The PDK used here is IHP SG13G2 with a modified .lib file: the timing, capacitance and power values were changed, while the .lef, .gds and wire RC files are unchanged. All results below are for the modified .lib, and differ from what the original PDK gives.

**src/rtl/noc_link_arbiter.sv**
```systemverilog
// Round-robin, packet-locked arbiter sharing one NoC output link among NUM_IN sources.
// A source granted on a head flit owns the link until its tail; the output stage is registered.
module noc_link_arbiter #(
  parameter int NUM_IN          = 4,
  parameter int FLIT_DATA_WIDTH = 32,
  parameter int FLIT_TYPE_WIDTH = 2,
  parameter int FLIT_WIDTH      = FLIT_DATA_WIDTH + FLIT_TYPE_WIDTH,
  localparam int GW             = (NUM_IN > 1) ? $clog2(NUM_IN) : 1
) (
  input  logic                         clk,
  input  logic                         rst,
  input  logic [NUM_IN*FLIT_WIDTH-1:0] in_flit,
  input  logic [NUM_IN-1:0]            in_valid,
  output logic [NUM_IN-1:0]            in_ready,
  output logic [FLIT_WIDTH-1:0]        out_flit,
  output logic                         out_valid,
  input  logic                         out_ready,
  output logic [GW-1:0]                grant_id,
  output logic                         locked,
  output logic                         proto_err
);

  localparam logic [FLIT_TYPE_WIDTH-1:0] T_BODY   = FLIT_TYPE_WIDTH'(2'b00);
  localparam logic [FLIT_TYPE_WIDTH-1:0] T_HEAD   = FLIT_TYPE_WIDTH'(2'b01);
  localparam logic [FLIT_TYPE_WIDTH-1:0] T_TAIL   = FLIT_TYPE_WIDTH'(2'b10);
  localparam logic [FLIT_TYPE_WIDTH-1:0] T_SINGLE = FLIT_TYPE_WIDTH'(2'b11);

  typedef enum logic {S_IDLE, S_LOCKED} state_t;

  state_t                     r_state;
  state_t                     w_state_nxt;
  logic [GW-1:0]              r_rr_ptr;
  logic [GW-1:0]              r_grant;
  logic                       r_proto_err;
  logic [FLIT_WIDTH-1:0]      r_out_flit;
  logic                       r_out_valid;

  logic [FLIT_WIDTH-1:0]      w_flits [NUM_IN];
  logic [FLIT_TYPE_WIDTH-1:0] w_type  [NUM_IN];
  logic [NUM_IN-1:0]          w_elig;
  logic [NUM_IN-1:0]          w_bad;
  logic                       w_any;
  logic [GW-1:0]              w_winner;
  logic [GW-1:0]              w_sel;
  logic                       w_load;
  logic                       w_xfer;
  logic                       w_proto;
  logic [FLIT_WIDTH-1:0]      w_sel_flit;
  logic [FLIT_TYPE_WIDTH-1:0] w_sel_type;

  // Per-source decode: a body/tail from anyone but the current owner is a violation.
  always_comb begin
    w_elig = '0;
    w_bad  = '0;
    for (int i = 0; i < NUM_IN; i++) begin
      w_flits[i] = in_flit[i*FLIT_WIDTH +: FLIT_WIDTH];
      w_type[i]  = w_flits[i][FLIT_WIDTH-1 -: FLIT_TYPE_WIDTH];
      w_elig[i]  = in_valid[i] && (w_type[i] == T_HEAD || w_type[i] == T_SINGLE);
      w_bad[i]   = in_valid[i] && (w_type[i] == T_BODY || w_type[i] == T_TAIL) &&
                   !(r_state == S_LOCKED && GW'(i) == r_grant);
    end
  end

  // Round-robin scan starting just after the last owner.
  always_comb begin
    int idx;
    w_any    = 1'b0;
    w_winner = r_rr_ptr;
    idx      = 0;
    for (int k = 1; k <= NUM_IN; k++) begin
      idx = (int'(r_rr_ptr) + k) % NUM_IN;
      if (!w_any && w_elig[GW'(idx)]) begin
        w_any    = 1'b1;
        w_winner = GW'(idx);
      end
    end
  end

  assign w_load     = !r_out_valid || out_ready;
  assign w_sel      = (r_state == S_LOCKED) ? r_grant : w_winner;
  assign w_sel_flit = w_flits[w_sel];
  assign w_sel_type = w_type[w_sel];
  assign w_xfer     = |(in_valid & in_ready);
  assign w_proto    = (|w_bad) || (r_state == S_LOCKED && in_valid[r_grant] &&
                      (w_type[r_grant] == T_HEAD || w_type[r_grant] == T_SINGLE));

  always_ff @(posedge clk or negedge rst) begin
    if (!rst) r_state <= S_IDLE;
    else      r_state <= w_state_nxt;
  end

  // An owner's stray head/single is forwarded but never ends the packet.
  always_comb begin
    w_state_nxt = r_state;
    case (r_state)
      S_IDLE:   if (w_xfer && w_sel_type == T_HEAD) w_state_nxt = S_LOCKED;
      S_LOCKED: if (w_xfer && w_sel_type == T_TAIL) w_state_nxt = S_IDLE;
      default:  w_state_nxt = S_IDLE;
    endcase
  end

  always_comb begin
    in_ready = '0;
    if (rst && w_load) begin
      if (r_state == S_LOCKED) in_ready[r_grant]  = 1'b1;
      else if (w_any)          in_ready[w_winner] = 1'b1;
    end
    locked    = (r_state == S_LOCKED);
    grant_id  = r_grant;
    proto_err = r_proto_err;
    out_flit  = r_out_flit;
    out_valid = r_out_valid;
  end

  always_ff @(posedge clk or negedge rst) begin
    if (!rst) begin
      r_rr_ptr    <= GW'(NUM_IN - 1);
      r_grant     <= '0;
      r_proto_err <= 1'b0;
    end else begin
      if (w_xfer) begin
        if (r_state == S_IDLE) begin
          r_grant <= w_winner;
          if (w_sel_type == T_SINGLE) r_rr_ptr <= w_winner;
        end else if (w_sel_type == T_TAIL) begin
          r_rr_ptr <= r_grant;
        end
      end
      if (w_proto) r_proto_err <= 1'b1;
    end
  end

  always_ff @(posedge clk or negedge rst) begin
    if (!rst) begin
      r_out_flit  <= '0;
      r_out_valid <= 1'b0;
    end else if (w_xfer) begin
      r_out_flit  <= w_sel_flit;
      r_out_valid <= 1'b1;
    end else if (out_ready) begin
      r_out_valid <= 1'b0;
    end
  end

endmodule

```
**config.mk**
```make
export PLATFORM = ihp-sg13g2
export DESIGN_NAME = noc_link_arbiter
export DESIGN_NICKNAME = d
export VERILOG_FILES = /design/src/rtl/noc_link_arbiter.sv
export SDC_FILE = /design/constraint.sdc
export NUM_CORES = 1
export LEC_CHECK = 0
export BUFFER_PORTS_ARGS = -buffer_cell sg13g2_buf_1
export CAP_MARGIN = 20
export CORE_UTILIZATION = 48
export DETAILED_ROUTE_END_ITERATION = 8
export LIB_FILES = /design/modified/sg13g2_stdcell_typ_1p20V_25C.lib
export PLACE_DENSITY = 0.9
export SLEW_MARGIN = 20
export SYNTH_ARGS = -nofsm -noshare
export SYNTH_HDL_FRONTEND = slang
export SYNTH_SLANG_ARGS = --single-unit
export TNS_END_PERCENT = 50
```
**constraint.sdc**
```tcl
create_clock -name clk -period 2.5 [get_ports clk]
set_clock_uncertainty 0.15 [all_clocks]
set_input_delay 0.375 -clock clk [delete_from_list [all_inputs] [get_ports clk]]
set_output_delay 0.375 -clock clk [all_outputs]
set_load 0.1 [all_outputs]
```
**ihp-sg13g2_excerpts/config.mk**
```make
# Some lines of ihp-sg13g2/config.mk
# The design's config.mk overrides what is set with ?=.
export DONT_USE_CELLS += \
sg13g2_lgcp_1 \
sg13g2_sighold \
sg13g2_slgcp_1 \
sg13g2_dfrbp_2
export MIN_ROUTING_LAYER    ?= Metal2
export MAX_ROUTING_LAYER    ?= Metal5
```
**ihp-sg13g2_excerpts/tech.lef**
```lef
# Some lines of ihp-sg13g2/lef/sg13g2_tech.lef
LAYER Metal2
  TYPE ROUTING ;
  DIRECTION VERTICAL ;
  PITCH 0.48 ;
  WIDTH 0.20 ;
END Metal2
LAYER Metal3
  TYPE ROUTING ;
  DIRECTION HORIZONTAL ;
  PITCH 0.42 ;
  WIDTH 0.20 ;
END Metal3
LAYER Metal4
  TYPE ROUTING ;
  DIRECTION VERTICAL ;
  PITCH 0.48 ;
  WIDTH 0.20 ;
END Metal4
LAYER Metal5
  TYPE ROUTING ;
  DIRECTION HORIZONTAL ;
  PITCH 0.42 ;
  WIDTH 0.20 ;
END Metal5
# Some lines of ihp-sg13g2/lef/sg13g2_stdcell.lef
SITE CoreSite
  CLASS CORE ;
  SIZE 0.48 BY 3.78 ;
END CoreSite
```
**ihp-sg13g2_excerpts/setRC.tcl**
```tcl
# Some lines of ihp-sg13g2/setRC.tcl
# kohm/um and pF/um, for estimates until the routed wires are extracted.
set_layer_rc -layer Metal2 -resistance 2.53519E-03 -capacitance 1.69121E-04
set_layer_rc -layer Metal3 -resistance 1.54329E-03 -capacitance 1.82832E-04
set_layer_rc -layer Metal4 -resistance 6.31424E-04 -capacitance 1.66454E-04
set_layer_rc -layer Metal5 -resistance 6.84051E-04 -capacitance 8.57431E-05
set_wire_rc -signal -resistance 2.07259E-03 -capacitance 1.73072E-04
set_wire_rc -clock -resistance 2.48603E-03 -capacitance 1.44812E-04
```
**ihp-sg13g2_excerpts/modified/cells.lib**
```liberty
/* Modified .lib (not the original IHP SG13G2 values) */
/* An excerpt, not the whole library; the values are the modified ones that the flow read. Cells:
   for some kinds of gate, the type with the most instances after synthesis of run 1. It also covers
   part of the worst setup path after layout of run 1. Delay tables are given for some arcs of that
   path, cut to the rows and columns near its slews and loads. Further tables are examples, with
   their first few index points only. Other cells, attributes and tables are omitted. */
/* /design/modified/sg13g2_stdcell_typ_1p20V_25C.lib (modified) */
library (sg13g2_stdcell_typ_1p20V_25C) {
  delay_model : table_lookup;
  capacitive_load_unit (1,pf);
  leakage_power_unit : "1pW";
  time_unit : "1ns";
  voltage_unit : "1V";
  nom_voltage : 1.2;
  power_lut_template (POWER_7x7ds1) {
    variable_1 : input_transition_time;
    variable_2 : total_output_net_capacitance;
  }
  lu_table_template (TIMING_DELAY_7x7ds1) {
    variable_1 : input_net_transition;
    variable_2 : total_output_net_capacitance;
  }
  power_lut_template (passive_POWER_7x1ds1) {
    variable_1 : input_transition_time;
  }
  cell (sg13g2_a22oi_1) {
    area : 10.8486;
    cell_leakage_power : 191.634;
    pin (Y) {
      direction : "output";
      function : "!((A1*A2)+(B1*B2))";
      timing () {
        related_pin : "A1";
        timing_sense : negative_unate;
        timing_type : combinational;
        cell_rise (TIMING_DELAY_7x7ds1) {
          index_1 ("0.0186, 0.0966");
          index_2 ("0.001, 0.0234, 0.039");
          values ( \
            "0.0270376, 0.092775, 0.137871", \
            "0.041014, 0.109428, 0.15471" \
          );
        }
      }
      internal_power () {
        related_pin : "B2";
        rise_power (POWER_7x7ds1) {
          index_1 ("0.0186, 0.0966, 0.174");
          index_2 ("0.001, 0.0234");
          values ( \
            "0.00346487, 0.00379205", \
            "0.0031103, 0.00348929", \
            "0.00318047, 0.0034633" \
          );
        }
      }
    }
    pin (A1) {
      direction : "input";
      capacitance : 0.00235874;
    }
    pin (A2) {
      direction : "input";
      capacitance : 0.00235272;
    }
    pin (B1) {
      direction : "input";
      capacitance : 0.00230878;
    }
    pin (B2) {
      direction : "input";
      capacitance : 0.0022917;
    }
  }
  cell (sg13g2_and2_1) {
    area : 9.072;
    cell_leakage_power : 137.61;
    pin (X) {
      direction : "output";
      function : "(A*B)";
      timing () {
        related_pin : "B";
        timing_sense : positive_unate;
        timing_type : combinational;
        cell_rise (TIMING_DELAY_7x7ds1) {
          index_1 ("0.0186, 0.0966");
          index_2 ("0.001, 0.0234, 0.039");
          values ( \
            "0.0411014, 0.0810301, 0.106312", \
            "0.0590336, 0.0994201, 0.124735" \
          );
        }
      }
    }
    pin (A) {
      direction : "input";
      capacitance : 0.00203405;
    }
    pin (B) {
      direction : "input";
      capacitance : 0.0020289;
    }
  }
  cell (sg13g2_buf_1) {
    area : 7.2576;
    pin (X) {
      direction : "output";
      function : "A";
      timing () {
        related_pin : "A";
        timing_sense : positive_unate;
        timing_type : combinational;
        cell_rise (TIMING_DELAY_7x7ds1) {
          index_1 ("0.0186, 0.0966");
          index_2 ("0.0648, 0.108, 0.18");
          values ( \
            "0.163881, 0.249188, 0.391365", \
            "0.18793, 0.273367, 0.415475" \
          );
        }
      }
    }
    pin (A) {
      direction : "input";
      capacitance : 0.00212759;
    }
  }
  cell (sg13g2_buf_2) {
    area : 9.072;
    cell_leakage_power : 201.515;
    pin (X) {
      direction : "output";
      function : "A";
    }
    pin (A) {
      direction : "input";
      capacitance : 0.0024621;
    }
  }
  cell (sg13g2_dfrbpq_1) {
    area : 48.9888;
    cell_leakage_power : 561.568;
    pin (Q) {
      direction : "output";
      function : "IQ";
      timing () {
        related_pin : "CLK";
        timing_sense : non_unate;
        timing_type : rising_edge;
        cell_rise (TIMING_DELAY_7x7ds1) {
          index_1 ("0.0186, 0.0966");
          index_2 ("0.001, 0.0234, 0.039");
          values ( \
            "0.114108, 0.161736, 0.193357", \
            "0.141535, 0.189582, 0.221288" \
          );
        }
      }
    }
    pin (CLK) {
      direction : "input";
      capacitance : 0.00254811;
      internal_power () {
        rise_power (passive_POWER_7x1ds1) {
          index_1 ("0.0186, 0.0966");
          values ( \
            "0.0143608, 0.0138587" \
          );
        }
      }
    }
    pin (D) {
      direction : "input";
      capacitance : 0.00130605;
    }
    pin (RESET_B) {
      direction : "input";
      capacitance : 0.00467973;
    }
    ff (IQ,IQN) {
      clear : "RESET_B'";
      clocked_on : "CLK";
      next_state : "D";
    }
  }
  cell (sg13g2_inv_1) {
    area : 5.4432;
    cell_leakage_power : 69.9336;
    pin (Y) {
      direction : "output";
      function : "!(A)";
      timing () {
        related_pin : "A";
        timing_sense : negative_unate;
        timing_type : combinational;
        cell_rise (TIMING_DELAY_7x7ds1) {
          index_1 ("0.0186, 0.0966");
          index_2 ("0.001, 0.0234");
          values ( \
            "0.0148066, 0.0611258", \
            "0.02868, 0.0917129" \
          );
        }
      }
    }
    pin (A) {
      direction : "input";
      capacitance : 0.00240866;
    }
  }
  cell (sg13g2_mux2_1) {
    area : 18.144;
    cell_leakage_power : 234.022;
    pin (X) {
      direction : "output";
      function : "(!S*A0)+(S*A1)";
      timing () {
        related_pin : "A0";
        timing_sense : positive_unate;
        timing_type : combinational;
        cell_rise (TIMING_DELAY_7x7ds1) {
          index_1 ("0.0186, 0.0966");
          index_2 ("0.001, 0.0234, 0.039");
          values ( \
            "0.049768, 0.0942547, 0.122218", \
            "0.0721395, 0.116836, 0.14486" \
          );
        }
      }
      internal_power () {
        related_pin : "S";
        rise_power (POWER_7x7ds1) {
          index_1 ("0.0186, 0.0966");
          index_2 ("0.001, 0.0234");
          values ( \
            "0.0103475, 0.0107814", \
            "0.0102434, 0.0106553" \
          );
        }
      }
    }
    pin (A0) {
      direction : "input";
      capacitance : 0.00194638;
    }
    pin (A1) {
      direction : "input";
      capacitance : 0.00201923;
    }
    pin (S) {
      direction : "input";
      capacitance : 0.00353522;
    }
  }
  cell (sg13g2_nand2_1) {
    area : 7.2576;
    cell_leakage_power : 80.4331;
    pin (Y) {
      direction : "output";
      function : "!(A*B)";
    }
    pin (A) {
      direction : "input";
      capacitance : 0.00242418;
    }
    pin (B) {
      direction : "input";
      capacitance : 0.00250162;
    }
  }
  cell (sg13g2_nand3_1) {
    area : 9.072;
    pin (Y) {
      direction : "output";
      function : "!(A*B*C)";
      timing () {
        related_pin : "A";
        timing_sense : negative_unate;
        timing_type : combinational;
        cell_fall (TIMING_DELAY_7x7ds1) {
          index_1 ("0.0186, 0.0966");
          index_2 ("0.001, 0.0234");
          values ( \
            "0.0325079, 0.13338", \
            "0.0513712, 0.16064" \
          );
        }
      }
    }
    pin (A) {
      direction : "input";
      capacitance : 0.00241901;
    }
    pin (B) {
      direction : "input";
      capacitance : 0.00252797;
    }
    pin (C) {
      direction : "input";
      capacitance : 0.0025025;
    }
  }
  cell (sg13g2_nor2_1) {
    area : 7.2576;
    cell_leakage_power : 107.801;
    pin (Y) {
      direction : "output";
      function : "!(A+B)";
      timing () {
        related_pin : "A";
        timing_sense : negative_unate;
        timing_type : combinational;
        cell_rise (TIMING_DELAY_7x7ds1) {
          index_1 ("0.0186, 0.0966");
          index_2 ("0.001, 0.0234");
          values ( \
            "0.0230713, 0.0951044", \
            "0.0360858, 0.112222" \
          );
        }
      }
    }
    pin (A) {
      direction : "input";
      capacitance : 0.00215888;
    }
    pin (B) {
      direction : "input";
      capacitance : 0.00207253;
    }
  }
  cell (sg13g2_o21ai_1) {
    area : 9.072;
    cell_leakage_power : 155.767;
    pin (Y) {
      direction : "output";
      function : "!((A1+A2)*B1)";
      timing () {
        related_pin : "A1";
        timing_sense : negative_unate;
        timing_type : combinational;
        cell_rise (TIMING_DELAY_7x7ds1) {
          index_1 ("0.0186, 0.0966");
          index_2 ("0.001, 0.0234");
          values ( \
            "0.05481, 0.183374", \
            "0.0781856, 0.209946" \
          );
        }
      }
      timing () {
        related_pin : "A2";
        timing_sense : negative_unate;
        timing_type : combinational;
        cell_rise (TIMING_DELAY_7x7ds1) {
          index_1 ("0.0966, 0.174");
          index_2 ("0.001, 0.0234");
          values ( \
            "0.0720759, 0.206633", \
            "0.0890044, 0.235172" \
          );
        }
      }
    }
    pin (A1) {
      direction : "input";
      capacitance : 0.00337155;
    }
    pin (A2) {
      direction : "input";
      capacitance : 0.0033406;
    }
    pin (B1) {
      direction : "input";
      capacitance : 0.00320963;
    }
  }
  cell (sg13g2_or2_1) {
    area : 9.072;
    cell_leakage_power : 113.746;
    pin (X) {
      direction : "output";
      function : "(A+B)";
      timing () {
        related_pin : "A";
        timing_sense : positive_unate;
        timing_type : combinational;
        cell_rise (TIMING_DELAY_7x7ds1) {
          index_1 ("0.0186, 0.0966, 0.174");
          index_2 ("0.001, 0.0234, 0.039");
          values ( \
            "0.0293107, 0.0636173, 0.0862025", \
            "0.0486358, 0.0832146, 0.105827", \
            "0.0610984, 0.0961293, 0.118721" \
          );
        }
      }
    }
    pin (A) {
      direction : "input";
      capacitance : 0.00172812;
    }
    pin (B) {
      direction : "input";
      capacitance : 0.00160798;
    }
  }
}
```
(results with the modified .lib)
After elaboration in Yosys (flattened, before gate mapping)

Index checks and enable logic that the tools add are counted.

Multiplexer cells: 47
$add $sub $neg: 4
Bitwise operators: 4
Order comparisons: 10
Equality and inequality tests: 21
Reductions and logical operators: 55

Operators by type and width:

| operator            | number |
|---|---|
| $bmux 34 s2         | 1 |
| $mux 34             | 2 |
| $logic_and 1x1->1   | 26 |
| $mux 2              | 12 |
| $eq 2x2->1 const B  | 11 |
| $mux 1              | 19 |
| $lt 2x4->1 const B  | 4 |
| $eq 2x1->1 const B  | 6 |
| $mux 4              | 3 |
| $logic_or 1x1->1    | 11 |
| $bmux 1 s2          | 5 |
| $logic_not 2->1     | 5 |
| $bmux 2 s2          | 2 |
| $logic_not 1->1     | 8 |
| $reduce_or 4->1     | 2 |
| $ge 3x3->1 const B  | 2 |
| $lt 2x3->1 const B  | 2 |
| $not 2->3           | 2 |
| $add 2x1->2 const B | 2 |
| $add 2x2->2 const B | 2 |
| $and 4x4->4         | 1 |
| $demux 1 s2         | 2 |
| $eq 2x2->1 const A  | 2 |
| $ge 2x1->1 const B  | 2 |
| other kinds (6)     | 7 |

Output and inout port bits: 43
Bits in registers: 41
Input port bits: 143
Word-level logic and storage cells: 147

Depth between registers and ports, before layout

Gate-level depths: netlist of run 1.

Word-level depth: 28
Mapped depth: 10
Gate-level depth less buffers: 7

Least setup slack after synthesis of run 1

Ideal clock, no wire load.

Path kind: input -> output
From: input port in_valid[3]
To: output port in_ready[1]
Setup slack: 1.002 ns
Stages on the path: 6
Arrival time: 0.973 ns
Required time: 1.975 ns
Cells stage by stage: and3_2 -> a21oi_1 -> mux2_1 -> o21ai_1 -> nand2b_1 -> a21oi_1

Word-level cells in the longest chain between the ends: 21

RTL lines:

| element                                                        | RTL line | source |
|---|---|---|
| from (decl)                                                    | 13       | `input logic [NUM_IN-1:0] in_valid,` |
| $logic_and 1x1->1 (*)                                          | 58       | `w_elig[i] = in_valid[i] && (w_type[i] == T_HEAD \|\| w_type[i] == T_SINGLE);` |
| $bmux 1 s2                                                     | 72       | `if (!w_any && w_elig[GW'(idx)]) begin` |
| $mux 1 (implied by the code) (2 in a row)                      | 72       |  |
| $mux 1                                                         | 72       |  |
| $logic_not 1->1                                                | 72       |  |
| $logic_and 1x1->1                                              | 72       |  |
| $mux 1                                                         | 72       |  |
| $logic_not 1->1                                                | 72       |  |
| [4 not listed]                                                 | -        |  |
| $mux 2                                                         | 72       |  |
| $lt 2x3->1 (implied by the code) or $ge 2x1->1 (tied branches) | 106      | `else if (w_any) in_ready[w_winner] = 1'b1;` |
| $logic_and 1x1->1 (implied by the code)                        | 106      |  |
| $mux 1 (implied by the code)                                   | 106      |  |
| $demux 1 s2                                                    | 106      |  |
| $mux 4 (*)                                                     | 106      |  |
| $mux 4 (*)                                                     | 105      | `if (r_state == S_LOCKED) in_ready[r_grant] = 1'b1;` |
| $mux 4 (*)                                                     | 104      | `if (rst && w_load) begin` |
| to (decl)                                                      | 14       | `output logic [NUM_IN-1:0] in_ready,` |

Every way passes the cells marked *; elsewhere a longest branch is shown, timed or not. The select of a mux whose other input is x is not followed.

Worst setup path after layout of run 1

From: input port in_flit[134]
To: output port in_ready[0]

Word-level cells in the longest chain between the ends: 23

RTL lines:

| element                                                        | RTL line | source |
|---|---|---|
| from (decl)                                                    | 12       | `input logic [NUM_IN*FLIT_WIDTH-1:0] in_flit,` |
| $eq 2x1->1 or $eq 2x2->1 (tied branches)                       | 58       |  |
| $logic_or 1x1->1 (*)                                           | 58       |  |
| $logic_and 1x1->1 (*)                                          | 58       |  |
| $bmux 1 s2                                                     | 72       |  |
| $mux 1 (implied by the code) (2 in a row)                      | 72       |  |
| $mux 1                                                         | 72       |  |
| $logic_not 1->1                                                | 72       |  |
| $logic_and 1x1->1                                              | 72       |  |
| [6 not listed]                                                 | -        |  |
| $mux 2                                                         | 72       |  |
| $lt 2x3->1 (implied by the code) or $ge 2x1->1 (tied branches) | 106      |  |
| $logic_and 1x1->1 (implied by the code)                        | 106      |  |
| $mux 1 (implied by the code)                                   | 106      |  |
| $demux 1 s2                                                    | 106      |  |
| $mux 4 (*)                                                     | 106      |  |
| $mux 4 (*)                                                     | 105      |  |
| $mux 4 (*)                                                     | 104      |  |

Marked as above.

Use of the excerpt's cells after synthesis of run 1

Cells by type:

| cell                          | number | total area (sq um) |
|---|---|---|
| mux2_1                        | 51     | 925.3 |
| dfrbpq_1                      | 41     | 2008.5 |
| nand2_1                       | 30     | 217.7 |
| a22oi_1                       | 21     | 227.8 |
| nand3_1                       | 19     | 172.4 |
| inv_1                         | 14     | 76.2 |
| o21ai_1                       | 12     | 108.9 |
| nor2_1                        | 8      | 58.1 |
| buf_2                         | 7      | 63.5 |
| buf_1                         | 6      | 43.5 |
| and2_1                        | 3      | 27.2 |
| or2_1                         | 1      | 9.1 |
| types not in the excerpt (13) | 62     | 1344.5 |
| total                         | 275    | 5282.7 |

Worst setup path after layout of run 1, arc by arc

Loads are pin plus wire capacitance. Wire resistance can move a delay away from a plain table lookup.

Path kind: input -> output
Arrival at the input port: 0.3750 ns

Arc by arc:

| cell    | timing arc | edges        | wire delay to the input (ns) | input slew (ns) | load capacitance (pF) | cell delay (ns) |
|---|---|---|---|---|---|---|
| buf_1   | A to X     | fall to fall | 0.0000                       | 0.0001          | 0.0279                | 0.0776 |
| and3_2  | B to X     | fall to fall | 0.0004                       | 0.0654          | 0.0137                | 0.0700 |
| o21ai_1 | A1 to Y    | fall to rise | 0.0002                       | 0.0216          | 0.0075                | 0.0932 |
| nand3_1 | A to Y     | rise to fall | 0.0000                       | 0.0896          | 0.0155                | 0.1197 |
| o21ai_1 | A2 to Y    | fall to rise | 0.0002                       | 0.1127          | 0.0024                | 0.0842 |
| and2_1  | B to X     | rise to rise | 0.0000                       | 0.0609          | 0.0034                | 0.0551 |
| buf_1   | A to X     | rise to rise | 0.0000                       | 0.0164          | 0.1049                | 0.2407 |

Arrival time: 1.1187 ns
Required time: 1.9750 ns
Setup slack: 0.8563 ns

(results with the modified .lib)
==> tab_implementation.tex, run 1 <==
\begin{tabular}{lr}
\hline
Metric & Value \\
\hline
\multicolumn{2}{l}{\textbf{Yosys}} \\
\quad Share of the synthesized area in the top cell type & 0.380 \\
\quad Synthesized instance count & approximately 280 \\
\quad Number of unique standard cell types used by synthesis & 25 \\
\quad Number of storage elements in the synthesis netlist & between 40 and 50 \\
\quad Net count after synthesis & 418 \\
\quad Fraction of the yosys area taken by sequential cells & 0.380 \\
\quad Dominant cell by count in the synthesized netlist & mux2\_1 \\
\quad Yosys Warn Count & 1 \\
\quad Netlist Area Pre-Place & 5280 sq um \\
\quad Most used standard cells in the synthesized netlist & 51 x mux2\_1, 41 x dfrbpq\_1, 30 x nand2\_1 \\
\quad Post-synth top area cell & dfrbpq\_1 \\
\quad Mean area per synthesized cell & 19.2 sq um \\
\quad Prevailing post-synth register cell & dfrbpq\_1 \\
\quad Synth top area cells & dfrbpq\_1 38\%, mux2\_1 18\%, mux4\_1 16\% \\
\multicolumn{2}{l}{\textbf{Critical path}} \\
\quad Worst Reg2Reg Path Length in Cells & 10 \\
\quad Launching point of the worst reg2reg path & r\_rr\_ptr[0] \\
\quad Crit path max fanout & 7 \\
\quad Crit path capture type & output port \\
\quad Signal arrival time at the worst endpoint & 1120 ps \\
\quad Capturing point of the worst reg2reg path & out\_flit[2] \\
\quad Critical path startpoint category & primary input \\
\quad Worst R2R Setup Slack & 1060 ps \\
\quad Data required time at the worst endpoint & between 1500 and 2000 ps \\
\quad Critical setup path kind & in2out \\
\multicolumn{2}{l}{\textbf{STA}} \\
\quad Maximum clock rate & 0.608 GHz \\
\quad Final TNS setup & 0 ps \\
\quad Final Worst Setup Slack & 856 ps \\
\quad Count of endpoints failing hold in the final timing report & 0 \\
\quad Slew margin rel. & 0.876 \\
\quad Actual slew at the worst max-slew pin & between 300 and 400 ps \\
\quad Number of max-slew violations in the final report & 0 \\
\quad Post-route clock period utilization & 0.657 \\
\quad Max-fanout violation count & 0 \\
\quad RSZ-0062 raised after global routing & false \\
\quad Clock period minus worst slack & 1640 ps \\
\quad Endpoints failing setup & 0 \\
\multicolumn{2}{l}{\textbf{CTS}} \\
\quad CTS resizes & 0 \\
\quad Clock-pin slew reported for the worst setup and hold paths after clock tree synthesis & approximately 30 ps \\
\quad CTS Buffer Depth & 2 \\
\quad CTS tree & done \\
\quad H-tree lvl count & 3 \\
\quad Clock sinks & 41 \\
\quad Clock latency at the later pin of the worst-skew pair & about 150 ps \\
\quad Post-CTS Setup Bufs & 0 \\
\quad Clk Tree Root Cell & buf\_4 \\
\quad Hold buffer count at CTS & 0 \\
\quad Num CTS Buffers & 9 \\
\multicolumn{2}{l}{\textbf{Die}} \\
\quad Starting Density & 0.495 \\
\quad Core Footprint & $\sim$11000 sq um \\
\quad Number of rows in the core area & 27 \\
\quad Die Y & 140 um \\
\quad X dimension of the die & 140 um \\
\quad Number of well-tap cells placed & 0 \\
\quad Total die area & 19600 sq um \\
\quad Top-level port count & 186 \\
\multicolumn{2}{l}{\textbf{Global route}} \\
\quad GRT Residual Overflow & 0 \\
\quad Global-route wire length before repair & $\sim$22000 um \\
\quad Metal2 Resource Use GR & 0.275 \\
\quad Gr busiest metal & Metal2 \\
\quad Largest net degree at the start of global routing & 9 \\
\quad Number of global-route vias before repair & slightly above 3000 \\
\quad Initial antenna violation count & 0 \\
\quad GRT Overall Usage & 0.0999 \\
\quad Metal3 global-route usage & 0.137 \\
\quad Metal4 Use GR & 0.00547 \\
\multicolumn{2}{l}{\textbf{Route}} \\
\quad Residual antenna-violating net count after detailed routing & 0 \\
\quad Detailed Routing Iterations Pass 1 & 4 \\
\quad Detailed Route Iter0 Violations & between 150 and 200 \\
\quad DRC viols & 0 \\
\quad Number of vias per cell after detailed routing & approximately 6.1 \\
\quad Per-cell routed wire length & a little under 30 um \\
\quad Via total after detailed routing & about 2900 \\
\quad Wire length after detailed routing & 14500 um \\
\multicolumn{2}{l}{\textbf{Layout}} \\
\quad Final net count & 625 \\
\quad Antenna diodes & 0 \\
\quad Final core area utilization & 0.636 \\
\quad Ratio of cells with drive above 1 in the final layout & 0.0431 \\
\quad Synthesis-to-layout area growth & 28.5\% \\
\multicolumn{2}{l}{\textbf{Hold path}} \\
\quad Hold crit path type & reg2reg \\
\quad Hold path depth & 2 \\
\quad Terminating pin of the worst hold path & out\_flit[32] \\
\quad Hold\_sp & out\_flit[32] \\
\multicolumn{2}{l}{\textbf{Placement}} \\
\quad Worst slack at placement & around 830 ps \\
\quad Count of buffers inserted at the top-level ports & $\sim$190 \\
\quad Routability congestion estimate from global placement & $\sim$0.6 \\
\quad Detailed placer's ending HPWL & about 13000 um \\
\multicolumn{2}{l}{\textbf{Power}} \\
\quad Leak & 262 nW \\
\quad Max rail drop VDD & 0.0104 V \\
\quad Total power per unit cell area & around 760 nW/um\^{}2 \\
\multicolumn{2}{l}{\textbf{Flow run}} \\
\quad Max-cap viol count & 0 \\
\multicolumn{2}{l}{\textbf{Run status}} \\
\quad Run status & complete, no violations \\
\hline
\end{tabular}
placed cells by master, fill, tap and decap left out, types with 2 or more instances in the layout:
cell type	synthesis	routed
buf_1	6	215
mux2_1	51	51
dfrbpq_1	41	41
nand2_1	30	30
mux4_1	22	22
a22oi_1	21	21
nand3_1	19	19
inv_1	14	14
o21ai_1	12	12
a21oi_1	10	10
buf_4	0	9
nor2_1	8	8
buf_2	7	7
nand4_1	6	6
nand2b_1	5	5
and2_1	3	3
nor2b_1	3	3
a221oi_1	2	2
a21oi_2	2	2
a21o_1	2	2
worst max path at each step:
| stage | depth (start not counted) | endpoint | slack (ps) | start |
|---|---|---|---|---|
| floorplan | 6 | in_ready[1] | 1000 | in_valid[3] |
| global placement | 7 | in_ready[0] | 900 | in_flit[134] |
| finish | 7 | in_ready[0] | 860 | in_flit[134] |
| global route | 7 | in_ready[0] | 820 | in_flit[66] |
| CTS | 7 | in_ready[0] | 870 | in_flit[134] |
| detailed placement | 10 | out_flit[2] | 830 | in_flit[134] |
power breakdown:
group / internal, mW / switching (mW)
registers: 1.72 / 0.104
logic: 1.24 / 1.74
clock network: 0.242 / 0.146
logic make-up (layout without fill, tap and decap cells):
family                 after synthesis  in the layout  synth area share
muxes                               73             73             0.334
DFF                                 41             41             0.380
AOI/OAI and AO/OA                   49             49            0.0967
and+or+nand+nor                     79             79             0.128
buffers and inverters               33            245            0.0615
layout make-up:
class,count,area (sq um)
Inverter,14,76.2
Fill cell,558,3890
Timing Repair Buffer,215,1560
Sequential cell,41,2010
Multi-Input combinational cell,201,2950
Clock buffer,16,194
critical path: stages:
cell and delay [ps]:
buf_1 80, and3_2 70, o21ai_1 90, nand3_1 120, o21ai_1 80, and2_1 60, buf_1 240
layer usage:
metal / up-vias / routed length, um
Metal5: - / 0
Metal4: 0 / 458
Metal3: 90 / 5560
Metal2: 1349 / 8440
Metal1: 1509 / -
stage by stage:
stage | hold WS (ps) | power (mW) | area (sq um) | instances
2_1_floorplan | 95.7 | 4.39 | 5280 | 275
3_3_place_gp | 42.2 | 4.74 | 6600 | 471
3_5_place_dp | 43.8 | 4.81 | 6600 | 471
4_1_cts | 54.1 | 5.20 | 6790 | 487
5_1_grt | 63.7 | 5.39 | 6790 | 487
6_report | 51.3 | 5.19 | 6790 | 487
state kept, by name, indices dropped and copies added, names as in the netlist:
register	count
r_rr_ptr	2
out_valid	1
grant_id	2
out_flit	34
proto_err	1
locked	1
Note: power is estimated with default switching activity, not from simulation.
==> run 2: changes to the inputs <==
CORE_UTILIZATION = 42   (was 48)
PLACE_DENSITY = 0.84   (was 0.9)
clock period = 1.33 ns   (was 2.5 ns; I/O delays follow)
(results with the modified .lib)
==> run 2 against run 1 <==
Against the previous run: critical path depth is the same; total power increased by 93%; first-iteration DRC count down 15%; via count is 1.0% lower; sequential power is 88% higher; worst setup slack got worse by 700 ps; global-route usage down 1.0 points; critical endpoint is now in_ready[3]; largest power group unchanged.
==> tab_implementation.tex, run 2 (synthesis gave the netlist of run 1 again) <==
\begin{tabular}{lr}
\hline
Metric & Value \\
\hline
\multicolumn{2}{l}{\textbf{Layout}} \\
\quad Final core area utilization & 0.569 (-0.0672) \\
\quad Post-route cell area & 6970 sq um (+2.7\%) \\
\quad Final standard cell count with taps included and fillers excluded & 498 (+2.3\%) \\
\quad Most frequent cells in the layout & 214 x buf\_1, 51 x mux2\_1, 41 x dfrbpq\_1 \\
\quad Ratio of cells with drive above 1 in the final layout & 0.0663 (+0.0231) \\
\quad Final net count & 636 (+1.8\%) \\
\quad Most frequent standard cell in the layout excluding fill and tap cells & buf\_1 \\
\quad Area of combinational cells with multiple inputs & 2950 sq um (unchanged) \\
\quad Storage element area & 2010 sq um (unchanged) \\
\quad Synthesis-to-layout area growth & 31.9\% \\
\quad Number of flip-flops in the largest register & 34 (unchanged) \\
\quad Total of fill cells in the finished design & 684 (+23\%) \\
\quad Antenna diodes & 0 (unchanged) \\
\multicolumn{2}{l}{\textbf{Route}} \\
\quad Via total after detailed routing & 2918 (-1.0\%) \\
\quad Wire length after detailed routing & 14600 um (+0.86\%) \\
\quad Residual antenna-violating net count after detailed routing & 0 (unchanged) \\
\quad Per-cell routed wire length & 29.3 um (-1.4\%) \\
\quad DRC viols & 0 (unchanged) \\
\quad Detailed Route Iter0 Violations & 137 (-15\%) \\
\quad Detailed Routing Iterations Pass 1 & 4 (unchanged) \\
\quad Number of vias per cell after detailed routing & 5.86 (-3.2\%) \\
\multicolumn{2}{l}{\textbf{Critical path}} \\
\quad Slowest cell on crit path & dfrbpq\_1 \\
\quad Delay contributed by the slowest stage of the critical path & 140 ps (-100 ps) \\
\quad Critical path startpoint category & register \\
\quad Crit path max fanout & 6 (-1) \\
\quad Worst Reg2Reg Path Length in Cells & 8 (-2) \\
\quad Crit path capture type & output port \\
\quad Signal arrival time at the worst endpoint & 830 ps (-290 ps) \\
\quad Delay-heaviest family, CP & buffers and inverters \\
\quad Launching point of the worst reg2reg path & locked \\
\quad Bufs and invs on worst path & 2 (unchanged) \\
\quad Sequence of cells on the critical path & buf\_1 -> a22oi\_1 -> mux2\_1 -> o21ai\_1 -> nand2\_1 -> a21oi\_1 -> buf\_4 \\
\quad Data required time at the worst endpoint & 980 ps (-1000 ps) \\
\quad Capturing point of the worst reg2reg path & out\_flit[26] \\
\quad Critical setup path kind & reg2out \\
\quad Worst R2R Setup Slack & 180 ps (-880 ps) \\
\multicolumn{2}{l}{\textbf{CTS}} \\
\quad CTS tree & done \\
\quad Post-CTS Setup Bufs & 0 (unchanged) \\
\quad CTS resizes & 0 (unchanged) \\
\quad Clock-pin slew reported for the worst setup and hold paths after clock tree synthesis & 30 ps (about the same) \\
\quad Clock sinks & 41 (unchanged) \\
\quad Hold buffer count at CTS & 0 (unchanged) \\
\quad CTS Buffer Depth & 2 (unchanged) \\
\quad H-tree lvl count & 3 (unchanged) \\
\quad Clk Tree Root Cell & buf\_4 \\
\quad Num CTS Buffers & 9 (unchanged) \\
\quad Clock latency at the later pin of the worst-skew pair & 150 ps (about the same) \\
\multicolumn{2}{l}{\textbf{Power}} \\
\quad Leak & 339 nW (+29\%) \\
\quad Total power per unit cell area & 1440 nW/um\^{}2 (+88\%) \\
\quad Max rail drop VDD & 0.0259 V (+150\%) \\
\multicolumn{2}{l}{\textbf{Global route}} \\
\quad Largest net degree at the start of global routing & 9 (unchanged) \\
\quad Global-route wire length before repair & 21700 um (-0.89\%) \\
\quad Initial antenna violation count & 0 (unchanged) \\
\quad GRT Residual Overflow & 0 (unchanged) \\
\quad Number of global-route vias before repair & 3108 (+0.52\%) \\
\quad GRT Overall Usage & 0.0897 (-0.0102) \\
\multicolumn{2}{l}{\textbf{STA}} \\
\quad RSZ-0062 raised after global routing & false \\
\quad Number of max-slew violations in the final report & 0 (unchanged) \\
\quad Maximum clock rate & between 0.8 and 0.9 GHz \\
\quad Slew margin rel. & 0.874 (-0.00211) \\
\quad Actual slew at the worst max-slew pin & 317 ps (+5.30 ps) \\
\quad Clock period minus worst slack & roughly 1200 ps \\
\quad Endpoints failing setup & 0 (unchanged) \\
\quad Final TNS setup & 0 ps (unchanged) \\
\quad Max-fanout violation count & 0 (unchanged) \\
\quad Count of endpoints failing hold in the final timing report & 0 (unchanged) \\
\quad Post-route clock period utilization & 0.884 \\
\multicolumn{2}{l}{\textbf{Hold path}} \\
\quad Hold crit path type & in2reg \\
\quad Terminating pin of the worst hold path & out\_valid \\
\quad Hold path depth & 3 (+1) \\
\quad Hold\_sp & out\_ready \\
\multicolumn{2}{l}{\textbf{Die}} \\
\quad Top-level port count & 186 (unchanged) \\
\quad X dimension of the die & 147 um (+5.2\%) \\
\quad Number of rows in the core area & 29 (+7.4\%) \\
\quad Die Y & 147 um (+5.2\%) \\
\quad Total die area & 21700 sq um (+11\%) \\
\quad Core Footprint & 12300 sq um (+15\%) \\
\quad Number of well-tap cells placed & 0 (unchanged) \\
\quad Starting Density & 0.431 (-0.0638) \\
\multicolumn{2}{l}{\textbf{Placement}} \\
\quad Instance area at placement & 6780 sq um (+2.8\%) \\
\quad Count of buffers inserted at the top-level ports & 185 (unchanged) \\
\quad Cell count after placement & 482 (+2.3\%) \\
\quad Detailed placer's ending HPWL & 12600 um (-0.49\%) \\
\quad Routability congestion estimate from global placement & 0.602 (+0.42\%) \\
\multicolumn{2}{l}{\textbf{Run status}} \\
\quad Run status & complete, no violations \\
\multicolumn{2}{l}{\textbf{Flow run}} \\
\quad Max-cap viol count & 0 (unchanged) \\
\hline
\end{tabular}
run 2: changes by cell type in the layout (fill, tap and decap cells not counted):
cell   delta
buf_1     -1
buf_2     +4
buf_4     +4
buf_8     +4
run 2: report_power, final:
part / switching (mW) / internal [mW]
clock: 0.280 / 0.455
sequential: 0.199 / 3.23
combinational: 3.30 / 2.56
total: 3.78 / 6.25
run 2: routing by layer:
layer | wire, um | global-route usage
Metal2 | 8510 | 0.252
Metal3 | 5740 | 0.122
Metal4 | 344 | 0.00106
Metal5 | 0 | 0
run 2: through the flow:
step	worst slack (ps)	total power, mW	hold WS (ps)
floorplan	82.5	8.25	95.7
global placement	109	9.19	39.4
detailed placement	60.8	9.31	43.5
CTS	153	10.1	31.7
global route	73.0	10.4	24.5
finish	154	10.0	35.1
run 2: worst reg2reg max path: stages, from the launching register on:
cell      delay (ps)
dfrbpq_1         160
buf_1             80
nand2_1           70
nand3_1           80
buf_1            140
buf_1             80
buf_1            130
mux4_1           110
mux2_1            70
run 2: layout make-up:
cell class	count	area share
clock buffer	16	0.0279
inverter	14	0.0109
multi-input combinational	201	0.423
sequential	41	0.288
timing repair buffer	226	0.250
run 2: worst max-delay path by stage:
stage                     start           end  slack [ps]  cells after the start
floorplan                locked   in_ready[1]          80                      5
global placement    in_flit[66]  out_flit[18]         110                     10
CTS                 r_rr_ptr[0]   in_ready[3]         150                      7
global route        r_rr_ptr[0]   in_ready[0]          70                      7
detailed placement  in_flit[66]  out_flit[26]          60                     10
finish              r_rr_ptr[0]   in_ready[3]         150                      7
==> run 3: changes to the inputs <==
ABC_AREA = 1   (was unset)
CORE_UTILIZATION = 45   (was 42)
PLACE_DENSITY = 0.86   (was 0.84)
RECOVER_POWER = 50   (was unset)
(results with the modified .lib)
==> run 3 against run 2 <==
Against the previous run: clock power is essentially flat; cell count grew 40%; die area grew 6.5%; via count grew 33%; global-route usage grew 0.59 points; synthesized area grew 16%; sequential share of layout area shrank 2.4 points; combinational power grew 13%; utilization grew 0.96 points; cell area grew 9.3%; clock-buffer cell count is the same.
==> tab_implementation.tex, run 3 <==
\begin{tabular}{lr}
\hline
Metric & Value \\
\hline
\multicolumn{2}{l}{\textbf{Critical path}} \\
\quad Sequence of cells on the critical path & xor2\_1 -> nor2\_1 -> nor2\_2 -> nor2\_1 -> inv\_1 -> nor2b\_2 -> nand2\_2 -> nor2b\_2 -> a21oi\_1 -> nor2\_1 -> buf\_4 \\
\quad Crit path capture type & output port \\
\quad Crit path max fanout & 8 (+2) \\
\quad Launching point of the worst reg2reg path & r\_rr\_ptr[0] \\
\quad Signal arrival time at the worst endpoint & 880 ps (+50 ps) \\
\quad Delay contributed by the slowest stage of the critical path & 190 ps (+50 ps) \\
\quad Worst R2R Setup Slack & 160 ps (-20 ps) \\
\quad Worst Reg2Reg Path Length in Cells & 17 (+9) \\
\quad Data required time at the worst endpoint & 980 ps (about the same) \\
\quad Slowest cell on crit path & dfrbpq\_2 \\
\quad Critical setup path kind & reg2out \\
\quad Critical path startpoint category & register \\
\quad Capturing point of the worst reg2reg path & out\_flit[11] \\
\quad Most Frequent Cell on Critical Path & nor2\_1 \\
\multicolumn{2}{l}{\textbf{Yosys}} \\
\quad Yosys Warn Count & 1 (unchanged) \\
\quad Netlist Area Pre-Place & 6150 sq um (+16\%) \\
\quad Dominant cell by count in the synthesized netlist & nor2\_1 \\
\quad Most used standard cells in the synthesized netlist & 182 x nor2\_1, 75 x nor3\_1, 43 x a21oi\_1 \\
\quad Post-synth top area cell & dfrbpq\_1 \\
\quad Net count after synthesis & 615 (+47\%) \\
\quad Fraction of the yosys area taken by sequential cells & 0.327 (-0.0534) \\
\quad Prevailing post-synth register cell & dfrbpq\_1 \\
\quad Number of unique standard cell types used by synthesis & 27 (+8.0\%) \\
\quad Synth top area cells & dfrbpq\_1 33\%, nor2\_1 21\%, nor3\_1 11\% \\
\quad Share of the synthesized area in the top cell type & 0.327 (-0.0534) \\
\quad Number of storage elements in the synthesis netlist & 41 (unchanged) \\
\quad Mean area per synthesized cell & 13.0 sq um (-32\%) \\
\quad Synthesized instance count & 472 (+72\%) \\
\multicolumn{2}{l}{\textbf{STA}} \\
\quad Slew margin rel. & 0.871 (-0.00274) \\
\quad Number of max-slew violations in the final report & 0 (unchanged) \\
\quad Min Hold Slack & 24.7 ps (-10.4 ps) \\
\quad Final TNS setup & 0 ps (unchanged) \\
\quad RSZ-0062 raised after global routing & false \\
\quad Endpoints failing setup & 0 (unchanged) \\
\quad Actual slew at the worst max-slew pin & 324 ps (+6.87 ps) \\
\quad Count of endpoints failing hold in the final timing report & 0 (unchanged) \\
\quad Max-fanout violation count & 0 (unchanged) \\
\quad Maximum clock rate & 0.811 GHz (-4.5\%) \\
\quad Post-route clock period utilization & 0.927 (+0.0421) \\
\quad Clock period minus worst slack & 1230 ps (+56.0 ps) \\
\multicolumn{2}{l}{\textbf{Route}} \\
\quad DRC viols & 0 (unchanged) \\
\quad Wire length after detailed routing & 16700 um (+14\%) \\
\quad Number of vias per cell after detailed routing & 5.57 (-5.0\%) \\
\quad Residual antenna-violating net count after detailed routing & 0 (unchanged) \\
\quad Detailed Routing Iterations Pass 1 & 4 (unchanged) \\
\quad Via total after detailed routing & 3869 (+33\%) \\
\quad Per-cell routed wire length & 24.0 um (-18\%) \\
\quad Detailed Route Iter0 Violations & 286 (+110\%) \\
\multicolumn{2}{l}{\textbf{Placement}} \\
\quad Routability congestion estimate from global placement & 0.637 (+5.9\%) \\
\quad Cell count after placement & 679 (+41\%) \\
\quad Count of buffers inserted at the top-level ports & 185 (unchanged) \\
\quad Detailed placer's ending HPWL & 14700 um (+17\%) \\
\multicolumn{2}{l}{\textbf{CTS}} \\
\quad Clk Tree Root Cell & buf\_4 \\
\quad Clock sinks & 41 (unchanged) \\
\quad CTS tree & done \\
\quad Clock latency at the later pin of the worst-skew pair & 160 ps (about the same) \\
\quad Clock-pin slew reported for the worst setup and hold paths after clock tree synthesis & 30 ps (about the same) \\
\quad Num CTS Buffers & 9 (unchanged) \\
\quad H-tree lvl count & 3 (unchanged) \\
\quad CTS Buffer Depth & 2 (unchanged) \\
\quad Hold buffer count at CTS & 0 (unchanged) \\
\multicolumn{2}{l}{\textbf{Die}} \\
\quad Number of rows in the core area & 30 (+3.4\%) \\
\quad Top-level port count & 186 (unchanged) \\
\quad Die Y & 152 um (+3.2\%) \\
\quad Number of well-tap cells placed & 0 (unchanged) \\
\quad Core Footprint & 13200 sq um (+7.4\%) \\
\quad Starting Density & 0.467 (+0.0356) \\
\quad Total die area & 23100 sq um (+6.5\%) \\
\quad X dimension of the die & 152 um (+3.2\%) \\
\multicolumn{2}{l}{\textbf{Hold path}} \\
\quad Hold\_sp & out\_ready \\
\quad Hold crit path type & in2reg \\
\quad Terminating pin of the worst hold path & out\_valid \\
\quad Hold path depth & 3 (unchanged) \\
\multicolumn{2}{l}{\textbf{Layout}} \\
\quad Final standard cell count with taps included and fillers excluded & 695 (+40\%) \\
\quad Ratio of cells with drive above 1 in the final layout & 0.118 (+0.0517) \\
\quad Most frequent cells in the layout & 223 x buf\_1, 182 x nor2\_1, 75 x nor3\_1 \\
\quad Synthesis-to-layout area growth & 23.9\% \\
\quad Area of combinational cells with multiple inputs & 3420 sq um (+16\%) \\
\quad Storage element area & 2010 sq um (about the same) \\
\quad Number of flip-flops in the largest register & 34 (unchanged) \\
\quad Most frequent standard cell in the layout excluding fill and tap cells & buf\_1 \\
\quad Total of fill cells in the finished design & 753 (+10\%) \\
\quad Final net count & 833 (+31\%) \\
\quad Final core area utilization & 0.578 (+0.00964) \\
\quad Antenna diodes & 0 (unchanged) \\
\multicolumn{2}{l}{\textbf{Global route}} \\
\quad Number of global-route vias before repair & 4009 (+29\%) \\
\quad Global-route wire length before repair & 25500 um (+18\%) \\
\quad GRT Residual Overflow & 0 (unchanged) \\
\quad Largest net degree at the start of global routing & 9 (unchanged) \\
\quad Initial antenna violation count & 0 (unchanged) \\
\quad GRT Overall Usage & 0.0955 (+0.00585) \\
\multicolumn{2}{l}{\textbf{Power}} \\
\quad Total power per unit cell area & 1430 nW/um\^{}2 (-0.88\%) \\
\quad Leak & 365 nW (+7.5\%) \\
\quad Max rail drop VDD & 0.0177 V (-32\%) \\
\multicolumn{2}{l}{\textbf{Run status}} \\
\quad Run status & complete, no violations \\
\multicolumn{2}{l}{\textbf{Flow run}} \\
\quad Max-cap viol count & 0 (unchanged) \\
\hline
\end{tabular}
## run 3: cell types whose count changed after synthesis, sizes merged, moves of 11 or more
cell,change
buf,+11
mux2,-37
o21ai,-11
mux4,-22
a22oi,-19
nand2,-25
a21oi,+58
nor3,+78
inv,+13
nor2,+183
nand3,-18
## run 3: area by class of cell
cell class / instances / area share
Clock buffer: 16 / 0.0255
Inverter: 27 / 0.0229
Multi-Input combinational cell: 374 / 0.449
Sequential cell: 41 / 0.264
Timing Repair Buffer: 237 / 0.238
## run 3: stage by stage
step	area, sq um	worst slack (ps)	power [mW]
finish	7620	97.7	10.9
global route	7620	6.32	11.5
CTS	7620	35.1	10.8
detailed placement	7420	105	10.1
global placement	7420	144	9.93
floorplan	6150	70.1	9.15
## run 3: cells by family after synthesis
logic type      count (synthesis)  synth area share
buf+inv                        57             0.116
mux                            14            0.0413
flops                          41             0.327
xor+xnor                        2           0.00472
compound gates                 74             0.134
simple gates                  284             0.376
## run 3: what timing repair did
item                       4_1_cts  5_1_grt
setup endpoints to repair        0        8
resized for setup                0        1
setup buffers                    0        0
## run 3: worst max-delay path by stage
stage                 from      endpoint  slack, ps  cells past startpoint
2_1_floorplan       locked   in_ready[3]         70                      4
3_5_place_dp   in_flit[32]  out_flit[14]        100                     17
3_3_place_gp   in_flit[66]  out_flit[14]        140                     17
5_1_grt        r_rr_ptr[0]   in_ready[0]          6                     11
4_1_cts        r_rr_ptr[0]   in_ready[0]         40                     11
6_report       r_rr_ptr[0]   in_ready[0]        100                     11
## run 3: power breakdown
part           internal, mW  total (mW)  switching [mW]
Combinational          2.24        6.63            4.39
Sequential             3.27        3.49           0.222
Clock                 0.454       0.735           0.280
## run 3: layer usage
metal | wire (um) | GRT usage | share of wire | vias to the layer above
Metal1 | - | - | - | 2021
Metal2 | 8290 | 0.228 | 0.50 | 1729
Metal3 | 7770 | 0.159 | 0.47 | 119
Metal4 | 620 | 0.00353 | 0.037 | 0
Metal5 | 0 | 0 | 0 | -
## run 3: worst max-delay path: cells and delay by family (launching register included)
family,cells,cell delay (ps)
AO/OA/AOI/OAI,1,40
AND/OR/NAND/NOR,7,240
flip-flops,1,190
XOR/XNOR,1,120
buffers and inverters,2,140
